**config.mk**
```make
export PLATFORM = ihp-sg13g2
export DESIGN_NAME = rr_grant_data_mux
export DESIGN_NICKNAME = d
export VERILOG_FILES = /design/src/rtl/rr_arb_pkg.sv /design/src/rtl/rr_onehot_enc.sv /design/src/rtl/rr_grant_data_mux.sv
export SDC_FILE = /design/constraint.sdc
export NUM_CORES = 1
export LEC_CHECK = 0
export BUFFER_PORTS_ARGS = -buffer_cell sg13g2_buf_4
export CORE_MARGIN = 20
export CORE_UTILIZATION = 40
export CTS_CLUSTER_SIZE = 8
export DETAILED_ROUTE_END_ITERATION = 12
export GPL_ROUTABILITY_DRIVEN = 0
export PLACE_DENSITY_LB_ADDON = 0.3
export SLEW_MARGIN = 5
export SYNTH_ARGS = -nofsm -noshare
export SYNTH_HDL_FRONTEND = slang
export SYNTH_SLANG_ARGS = --single-unit
```
**constraint.sdc**
```tcl
create_clock -name clk -period 2.56 [get_ports clk]
set_input_delay 0.384 -clock clk [delete_from_list [all_inputs] [get_ports clk]]
set_output_delay 0.384 -clock clk [all_outputs]
set_load 0.02 [all_outputs]
```
**src/rtl/rr_arb_pkg.sv**
```systemverilog
// Shared definitions for the round-robin arbiter slice: default sizes, FSM state
// encodings and the one-hot grant check.
package rr_arb_pkg;

  localparam int unsigned NumReqDef = 4;
  localparam int unsigned SrcWDef   = $clog2(NumReqDef);

  localparam logic [1:0] StIdle      = 2'd0;
  localparam logic [1:0] StActive    = 2'd1;
  localparam logic [1:0] StExhausted = 2'd2;

  // True when exactly one bit of v is set.
  function automatic logic onehot_check(input logic [31:0] v);
    return (v != '0) && ((v & (v - 32'd1)) == '0);
  endfunction

endpackage

```
**src/rtl/rr_onehot_enc.sv**
```systemverilog
// Encodes a one-hot grant vector into a requester index and flags whether the
// vector really is one-hot.
module rr_onehot_enc
  import rr_arb_pkg::*;
#(
  parameter int unsigned NUM_REQ = NumReqDef,
  parameter int unsigned SRC_W   = $clog2(NUM_REQ)
) (
  input  logic [NUM_REQ-1:0] gnt_i,
  output logic [SRC_W-1:0]   idx_o,
  output logic               onehot_o
);

  always_comb begin
    idx_o = '0;
    for (int unsigned i = 0; i < NUM_REQ; i++) begin
      if (gnt_i[i]) idx_o = SRC_W'(i);
    end
    onehot_o = onehot_check(32'(gnt_i));
  end

endmodule

```
**src/rtl/rr_grant_data_mux.sv**
```systemverilog
// Moves payload beats from the granted requester onto one registered output channel.
// Define RR_MUX_BEAT_LIMIT_EN to cap beats per grant tenure at MAX_BEATS.
module rr_grant_data_mux
  import rr_arb_pkg::*;
#(
  parameter int unsigned NUM_REQ   = NumReqDef,
  parameter int unsigned DATA_W    = 8,
  parameter int unsigned MAX_BEATS = 4,
  parameter int unsigned SRC_W     = $clog2(NUM_REQ)
) (
  input  logic                      clk,
  input  logic                      rst_n,
  input  logic [NUM_REQ-1:0]        gnt,
  input  logic [NUM_REQ-1:0]        in_valid,
  input  logic [NUM_REQ*DATA_W-1:0] in_data,
  output logic [NUM_REQ-1:0]        in_ready,
  output logic                      out_valid,
  output logic [DATA_W-1:0]         out_data,
  output logic [SRC_W-1:0]          out_src,
  input  logic                      out_ready,
  output logic                      grant_err
);

  localparam int unsigned CntW = $clog2(MAX_BEATS + 1);

  logic [1:0]         state_q, state_d;
  logic [NUM_REQ-1:0] cur_gnt_q, cur_gnt_d;
  logic [CntW-1:0]    beat_cnt_q, beat_cnt_d;
  logic               out_valid_q, out_valid_d;
  logic [DATA_W-1:0]  out_data_q, out_data_d;
  logic [SRC_W-1:0]   out_src_q, out_src_d;

  logic [SRC_W-1:0]   idx;
  logic               onehot;
  logic               slot_free, same_gnt, cnt_ok, accept;
  logic [CntW-1:0]    cnt_inc;

  rr_onehot_enc #(
    .NUM_REQ (NUM_REQ),
    .SRC_W   (SRC_W)
  ) u_enc (
    .gnt_i    (gnt),
    .idx_o    (idx),
    .onehot_o (onehot)
  );

  always_comb begin
    slot_free = !out_valid_q || out_ready;
    same_gnt  = (gnt == cur_gnt_q);
`ifdef RR_MUX_BEAT_LIMIT_EN
    cnt_ok    = (beat_cnt_q < CntW'(MAX_BEATS));
`else
    cnt_ok    = 1'b1;
`endif
    // cur_gnt_q is one-hot in StActive, so same_gnt also implies a legal grant.
    in_ready  = (state_q == StActive && slot_free && same_gnt && cnt_ok) ? cur_gnt_q : '0;
    accept    = |(in_ready & in_valid);
    grant_err = (gnt != '0) && !onehot;
    cnt_inc   = (beat_cnt_q == '1) ? beat_cnt_q : beat_cnt_q + CntW'(1);
  end

  always_comb begin
    state_d    = state_q;
    cur_gnt_d  = cur_gnt_q;
    beat_cnt_d = beat_cnt_q;
    case (state_q)
      StIdle: begin
        if (onehot) begin
          state_d    = StActive;
          cur_gnt_d  = gnt;
          beat_cnt_d = '0;
        end
      end
      StActive: begin
        if (!onehot) begin
          state_d   = StIdle;
          cur_gnt_d = '0;
        end else if (!same_gnt) begin
          cur_gnt_d  = gnt;
          beat_cnt_d = '0;
        end else if (accept) begin
          beat_cnt_d = cnt_inc;
`ifdef RR_MUX_BEAT_LIMIT_EN
          if (cnt_inc == CntW'(MAX_BEATS)) state_d = StExhausted;
`endif
        end
      end
`ifdef RR_MUX_BEAT_LIMIT_EN
      StExhausted: begin
        if (!same_gnt) begin
          if (onehot) begin
            state_d    = StActive;
            cur_gnt_d  = gnt;
            beat_cnt_d = '0;
          end else begin
            state_d   = StIdle;
            cur_gnt_d = '0;
          end
        end
      end
`endif
      default: begin
        state_d   = StIdle;
        cur_gnt_d = '0;
      end
    endcase
  end

  // Single-entry output slot: load on accept, otherwise drain on out_ready.
  always_comb begin
    out_valid_d = out_valid_q;
    out_data_d  = out_data_q;
    out_src_d   = out_src_q;
    if (accept) begin
      out_valid_d = 1'b1;
      out_data_d  = in_data[idx*DATA_W +: DATA_W];
      out_src_d   = idx;
    end else if (out_ready) begin
      out_valid_d = 1'b0;
    end
  end

  always_ff @(posedge clk or negedge rst_n) begin
    if (!rst_n) begin
      state_q     <= StIdle;
      cur_gnt_q   <= '0;
      beat_cnt_q  <= '0;
      out_valid_q <= 1'b0;
      out_data_q  <= '0;
      out_src_q   <= '0;
    end else begin
      state_q     <= state_d;
      cur_gnt_q   <= cur_gnt_d;
      beat_cnt_q  <= beat_cnt_d;
      out_valid_q <= out_valid_d;
      out_data_q  <= out_data_d;
      out_src_q   <= out_src_d;
    end
  end

  assign out_valid = out_valid_q;
  assign out_data  = out_data_q;
  assign out_src   = out_src_q;

endmodule

```
; ---- Yosys cells after proc, flatten, opt, wreduce, memory -nomap -nowiden
; Cells that the tools add are included.
[word_totals]
ff_bits = 17
inputBits = 43
out_inout_bits = 16
word_cells = 41
[op_classes]
add_sub_neg = 1
eq_ne = 5
shifts = 1
muxes = 13
bitwise_logic = 2
n_reduce_logical = 14
[ops]
columns = op, n
row1 = $and 4x32->32, 1
row2 = $logic_not 32->1, 1
row3 = $shiftx 32x6->8, 1
row4 = $mux 4, 4
row5 = $mux 2, 4
row6 = $pmux 4 s2, 1
row7 = $sub 4x1->5 const B, 1
row8 = $and 4x4->4, 1
row9 = $eq 4x4->1, 1
row10 = $logic_and 1x1->1, 4
row11 = $ne 2x2->1 const B, 2
row12 = $pmux 2 s2, 1
row13 = $reduce_and 2->1, 2
row14 = $reduce_bool 4->1, 1
row15 = $reduce_or 4->1, 1
row16 = $mux 1, 3
row17 = $ne 3x3->1 const B, 1
row18 = $eq 2x1->1 const B, 1
row19 = $logic_not 1->1, 2
row20 = $logic_not 2->1, 1
row21 = $reduce_bool 2->1, 1
row22 = $logic_or 1x1->1, 1

; ---- Depth between registers and ports, before layout
; Gate-level depths: netlist of run 1.
[logic_depth]
depth_word = 8
depth_mapped = 5

; ---- Cells and area by module
; A second synthesis of run 1 with hierarchy kept.
[unflattened]
cells_unflattened = 81
area_unflattened_um2 = 1743.6
[by_module_without_submodules]
columns = module, instances, cells_each, area_per_inst_um2
row1 = rr_grant_data_mux, 1, 72, 1647.4
row2 = rr_onehot_enc, 1, 9, 96.2

; ---- Least setup slack after synthesis of run 1
; OpenSTA, ideal clock, no wires.
[synth_path]
kind = in2out
startpoint = input gnt[1]
endpoint = output in_ready[0]
t_arrival_ns = 0.867
required_time_ns = 2.176
path_slack_ns = 1.309
path_stages = 4
cell_sequence = xnor2_1 -> nand3_1 -> nor2_1 -> and2_1
[synth_via]
elab_chain_cells = 3
[synth_rtl]
columns = element, line_no
row1 = from (decl), rr_grant_data_mux.sv:13  ; input logic [NUM_REQ-1:0] gnt,
row2 = $eq 4x4->1, rr_grant_data_mux.sv:49  ; same_gnt = (gnt == cur_gnt_q);
row3 = $logic_and 1x1->1, rr_grant_data_mux.sv:56  ; in_ready = (state_q == StActive && slot_free && same_gnt && cnt_ok) ? cur_gnt_q : '0;
row4 = $mux 4, rr_grant_data_mux.sv:56
row5 = to (decl), rr_grant_data_mux.sv:16  ; output logic [NUM_REQ-1:0] in_ready,
; Every way passes these cells.

; ---- Worst setup path after layout of run 1
[layout_path]
startpoint = input gnt[0]
endpoint = output in_ready[3]
; The elaborated chain is that of the path after synthesis.

==> out/metrics.cfg, run 1 <==
[worst_setup_path]
crit_chain=buf_4 -> xnor2_1 -> nand3b_1 -> nor2_1 -> and2_1 -> buf_4
crit_required_ps=2180
slowest_stage=nor2_1
start_kind=input port
cp_common_cell=buf_4
slowest_delay_ps=170
critPathKind=input port to output port
end_kind=output port
critPathTopFamily=simple AND/OR/NAND/NOR gates
cp.arrival_ps=1120
path_max_fanout=5
path_buf_inv=2

[run]
max-cap-violations=0

[route]
firstDrtPassIters=4
wl_metal2_um=2670
wl_metal4_um=54
wl_metal3_um=1920
drtIter0Drc=29
viasPerCell=5.34
routed_wl_um=4640
wl_per_cell_um=25.9
ant_nets=0
top_layer_used=Metal4
remaining_drc_errors=0
via_count=956

[place]
post-dp-hpwl_um=4120
place_area_sq_um=2740
port_buffers=58

[power]
p_leak_nw=125
powerDensity_nw_per_um2=273
peakVddDrop_v=0.00166

[yosys]
synth_cells=112
ys_ff_latch=16
synth_top_flop_cell=dfrbpq_1
synth_common_cells=21 x mux2_1, 19 x o21ai_1, 16 x dfrbpq_1
synth_top_area_share=0.416
yosysUniqueCellTypes=20
synth.top_cells.by_area=dfrbpq_1 42%, mux2_1 20%, o21ai_1 9.2%
yosysMostFrequentCell=mux2_1
synth.avg_cell_area_sq_um=16.8
synth_top_cell_by_area=dfrbpq_1
synth_warnings=1
synth_nets=155
netlist_area_sq_um=1880
yosysSeqAreaShare=0.416

[global_routing]
grt_pass1_vias=1049
grt_pass1_wl_um=7410
grt-ovfl-total=0
grt_max_degree=9
antenna_found_initial=0
grt_use_total=0.0576

[cells_and_area]
diodes=0
syn_to_final_growth_pct=47.7
final_nets=224
fin_area_sq_um=2780
drive_gt1_frac=0.363
n_fill_cell=220

[die]
ios=59
n_tap_cell=0
core-area_sq_um=4380
die_w_um=109
rows=17
start_util=0.430
die_h_um=109
die-area_sq_um=11800

[timing]
tns_ps=0
worstMarginPinSlew_ps=223
drv_fanout=0
hold_violations=0
setup_viol=0
finClkSkew_ps=5.25
maxSlewHeadroom=0.911
finalCriticalPeriod_ps=1510
rsz0062_at_grt=false
timing.fmax_mhz=664
min_period_over_period=0.588
drv_slew=0

[clock_network]
cts_buffer_depth=2
clk_pin_slew_worst_paths_ps=40
postCtsSetupRepairBufs=0
clk_latency_ps=180
hold_buffers=0
cts_max_level=2
cts_resized=0
clockRootBuffer=buf_2
clock_sinks=16
cts_tree=done
cts_buffers=5

[worst_hold_path]
holdCritPathClass=flip-flop to flip-flop

[outcome]
status=complete, no violations

[flip-flops by register name, summed over array words and instances, names as in the netlist]
register and count:
out_data 8, out_valid 1, state_q 1, out_src 2, cur_gnt_q 4
[power by group]
| group | total (mW) | switching [mW] | internal (mW) |
|---|---|---|---|
| clock | 0.0871 | 0.0485 | 0.0385 |
| combinational | 0.223 | 0.0876 | 0.136 |
| sequential | 0.450 | 0.0260 | 0.424 |
[through the flow]
| step | worst slack (ps) | utilization | power [mW] | hold slack (ps) | cells |
|---|---|---|---|---|---|
| after floorplan | 1310 | - | 0.556 | 342 | 112 |
| after global placement | 1090 | 0.625 | 0.679 | 313 | 174 |
| after detailed placement | 1040 | 0.625 | 0.685 | 312 | 174 |
| after CTS | 1030 | 0.635 | 0.770 | 326 | 179 |
| after global routing | 974 | 0.635 | 0.800 | 339 | 179 |
| final | 1050 | 0.635 | 0.761 | 322 | 179 |
[layout by cell type, fill, tap and decap left out]
cell / n
a21o_1: 2
a21oi_1: 2
a22oi_1: 2
and2_1: 5
buf_1: 10
buf_2: 5
buf_4: 58
dfrbpq_1: 16
inv_1: 1
mux2_1: 21
nand2_1: 10
nand2b_1: 9
nand3_1: 1
nand3b_1: 1
nor2_1: 2
nor2b_1: 5
nor3_2: 2
o21ai_1: 19
or2_1: 3
xnor2_1: 5
[worst paths after layout]
kind | start | to | depth (start not counted) | slack (ps)
worst max-delay path | gnt[0] | in_ready[3] | 6 | 1050
worst min-delay path | out_data[2]$_DFFE_PN0P_ | out_data[2]$_DFFE_PN0P_ | 1 | 320
worst max register to register | cur_gnt_q[0]$_DFFE_PN0P_ | out_data[3]$_DFFE_PN0P_ | 5 | 1290
worst min register to register | out_data[2]$_DFFE_PN0P_ | out_data[2]$_DFFE_PN0P_ | 1 | 320
max in group asynchronous | rst_n | out_data[7]$_DFFE_PN0P_ | 2 | 1900
min in group asynchronous | rst_n | out_valid$_DFFE_PN0P_ | 1 | 380
[layer usage]
layer | track usage | vias to the layer above
Metal1 | - | 535
Metal2 | 0.153 | 410
Metal3 | 0.0860 | 11
Metal4 | 0 | 0
Metal5 | 0 | -
[area by class of cell]
cell class | instances | area [sq um] | area share
clock buffer | 5 | 45.4 | 0.0163
inverter | 1 | 5.44 | 0.00196
multi-input combinational | 89 | 1030 | 0.371
sequential | 16 | 784 | 0.282
timing repair buffer | 68 | 914 | 0.329
[cells by family (layout without fill, tap and decap cells)]
| kind of cell | count (synthesis) | in the layout | synth area share |
|---|---|---|---|
| AND/OR/NAND/NOR | 38 | 38 | 0.181 |
| multiplexers | 21 | 21 | 0.202 |
| AO/OA/AOI/OAI | 25 | 25 | 0.126 |
| flip-flops | 16 | 16 | 0.416 |
| buffers and inverters | 7 | 74 | 0.0356 |
| XOR/XNOR | 5 | 5 | 0.0385 |
(Power assumes the default switching activity.)
==> inputs of run 2 (changes only) <==
==> constraint.sdc (replaced) <==
create_clock -name clk -period 1.45 [get_ports clk]
set_input_delay 0.2175 -clock clk [delete_from_list [all_inputs] [get_ports clk]]
set_output_delay 0.2175 -clock clk [all_outputs]
set_load 0.02 [all_outputs]
==> run 2 against run 1 <==
Against the previous run:
- global-route usage down 0.40 points
- clock-buffer cell count unchanged
- hold slack worse by 110 ps
- combinational power up 75%
- power up 77%
- sequential share of layout area down 0.073 points
- via count down 1.3%
- clock power up 80%
- critical path type is now flip-flop to output port
==> out/metrics.cfg, run 2 (synthesis results as in run 1) <==
[outcome]
status=complete, no violations  ; unchanged

[global_routing]
grt_pass1_vias=1076  ; was 1049
antenna_found_initial=0  ; unchanged
grt_use_total=0.0536  ; was 0.0576
grt-ovfl-total=0  ; unchanged
grt_pass1_wl_um=6930  ; was 7410 um
grt_max_degree=9  ; unchanged

[power]
p_comb_frac=0.291  ; was 0.294
p_clk_frac=0.117  ; was 0.114
total_power_mw=1.34  ; was 0.761 mW
p_int_mw=1.06  ; was 0.598 mW
p_switching_mw=0.288  ; was 0.162 mW
powerDensity_nw_per_um2=482  ; was 273 nW/um^2
p_sw_frac=0.214  ; was 0.213
p_leak_nw=124  ; was 125 nW
power_frac_seq=0.592  ; about the same
peakVddDrop_v=0.00159  ; was 0.00166 V

[worst_setup_path]
start_kind=flip-flop  ; was input port
critPathKind=flip-flop to output port  ; was input port to output port
r2r_slack_ps=310  ; was 1290 ps
end_kind=output port  ; unchanged
crit_chain=xnor2_1 -> nand3_1 -> nor2_1 -> and2_1 -> buf_4  ; was buf_4 -> xnor2_1 -> nand3b_1 -> nor2_1 -> and2_1 -> buf_4
cp.arrival_ps=1030  ; was 1120 ps
critPathLaunch=cur_gnt_q[1]$_DFFE_PN0P_  ; was gnt[0]
rr_worst_depth=5  ; unchanged
crit_required_ps=1230  ; was 2180 ps
reg2reg_to=out_data[2]$_DFFE_PN0P_  ; was out_data[3]$_DFFE_PN0P_
slowest_stage=dfrbpq_1  ; was nor2_1
path_max_fanout=4  ; was 5
r2r_start=cur_gnt_q[1]$_DFFE_PN0P_  ; was cur_gnt_q[0]$_DFFE_PN0P_
slowest_delay_ps=230  ; was 170 ps

[cells_and_area]
diodes=0  ; unchanged
stdcell_count=179  ; unchanged
final_nets=224  ; unchanged
utilization=0.637  ; was 0.635
syn_to_final_growth_pct=48.1  ; was 47.7%
mostFrequentLayoutCell=buf_4  ; unchanged
largest_reg_flops=8  ; unchanged
drive_gt1_frac=0.369  ; was 0.363
mostFrequentLayoutCells=59 x buf_4, 21 x mux2_1, 19 x o21ai_1  ; was 58 x buf_4, 21 x mux2_1, 19 x o21ai_1

[die]
ios=59  ; unchanged
die_h_um=109  ; unchanged
n_tap_cell=0  ; unchanged
core-area_sq_um=4380  ; unchanged
die_w_um=109  ; unchanged
rows=17  ; unchanged
start_util=0.430  ; unchanged
die-area_sq_um=11800  ; unchanged

[clock_network]
cts_buffer_depth=2  ; unchanged
clk_pin_slew_worst_paths_ps=50  ; was 40 ps
hold_buffers=0  ; unchanged
clock_sinks=16  ; unchanged
cts_max_level=2  ; unchanged
cts_tree=done  ; unchanged
clockRootBuffer=buf_2  ; unchanged
cts_buffers=5  ; unchanged
postCtsSetupRepairBufs=0  ; unchanged
clk_latency_ps=180  ; about the same
cts_resized=0  ; unchanged

[timing]
maxSlewHeadroom=0.914  ; was 0.911
rsz0062_at_grt=false  ; unchanged
drv_slew=0  ; unchanged
finClkSkew_ps=4.01  ; was 5.25 ps
tns_ps=0  ; unchanged
hold_violations=0  ; unchanged
min_period_over_period=0.860
worstMarginPinSlew_ps=215  ; was 223 ps
finalCriticalPeriod_ps=1250
drv_fanout=0  ; unchanged
setup_viol=0  ; unchanged
timing.fmax_mhz=802

[place]
port_buffers=58  ; unchanged
post-dp-hpwl_um=3910  ; was 4120 um
dp.cells=174  ; unchanged

[route]
routed_wl_um=4430  ; was 4640 um
drtIter0Drc=37  ; was 29
viasPerCell=5.27  ; was 5.34
firstDrtPassIters=3  ; was 4
via_count=944  ; was 956
remaining_drc_errors=0  ; unchanged
wl_per_cell_um=24.8  ; was 25.9 um
ant_nets=0  ; unchanged

[worst_hold_path]
holdCritPathClass=input port to async pin  ; was flip-flop to flip-flop

[run]
max-cap-violations=0  ; unchanged

-- run 2: cell count changes in the layout (fill, tap and decap cells not counted) --
cell / change
buf_1: -1
buf_4: +1
-- run 2: power by group through the flow --
stage / Clock (mW) / Combinational, mW / Sequential (mW)
3_3_place_gp: 0 / 0.394 / 0.805
2_1_floorplan: 0 / 0.137 / 0.844
6_report: 0.157 / 0.391 / 0.796
4_1_cts: 0.159 / 0.400 / 0.800
5_1_grt: 0.175 / 0.422 / 0.808
3_5_place_dp: 0 / 0.400 / 0.807
-- run 2: worst max-delay path by stage --
stage | endpoint | slack (ps) | cells past startpoint
detailed placement | out_data[0]$_DFFE_PN0P_ | 210 | 6
CTS | in_ready[3] | 190 | 5
finish | in_ready[2] | 200 | 5
floorplan | out_data[0]$_DFFE_PN0P_ | 490 | 5
global placement | out_data[4]$_DFFE_PN0P_ | 240 | 6
global route | in_ready[3] | 80 | 5
-- run 2: area by class of cell --
cell class	instances	area, sq um
clock buffer	5	45.4
sequential	16	784
fill	220	1590
multi-input combinational	89	1030
timing repair buffer	68	922
inverter	1	5.44
-- run 2: critical path, delay by kind of cell (launching register included) --
kind	cells	cell delay [ps]
XOR/XNOR	1	110
flip-flops	1	230
AND/OR/NAND/NOR	3	430
buffers and inverters	1	100
-- run 2: per-stage QoR --
step	setup slack, ps	instance area [sq um]	hold WS (ps)
2_1_floorplan	490	1880	315
3_3_place_gp	244	2740	311
3_5_place_dp	212	2740	316
4_1_cts	188	2790	213
5_1_grt	78.9	2790	200
6_report	203	2790	215
-- run 2: per-layer routing --
metal   global-route usage  wire length, um
Metal4                   0               13
Metal5                   0                0
Metal2               0.136             2450
Metal3              0.0851             1970
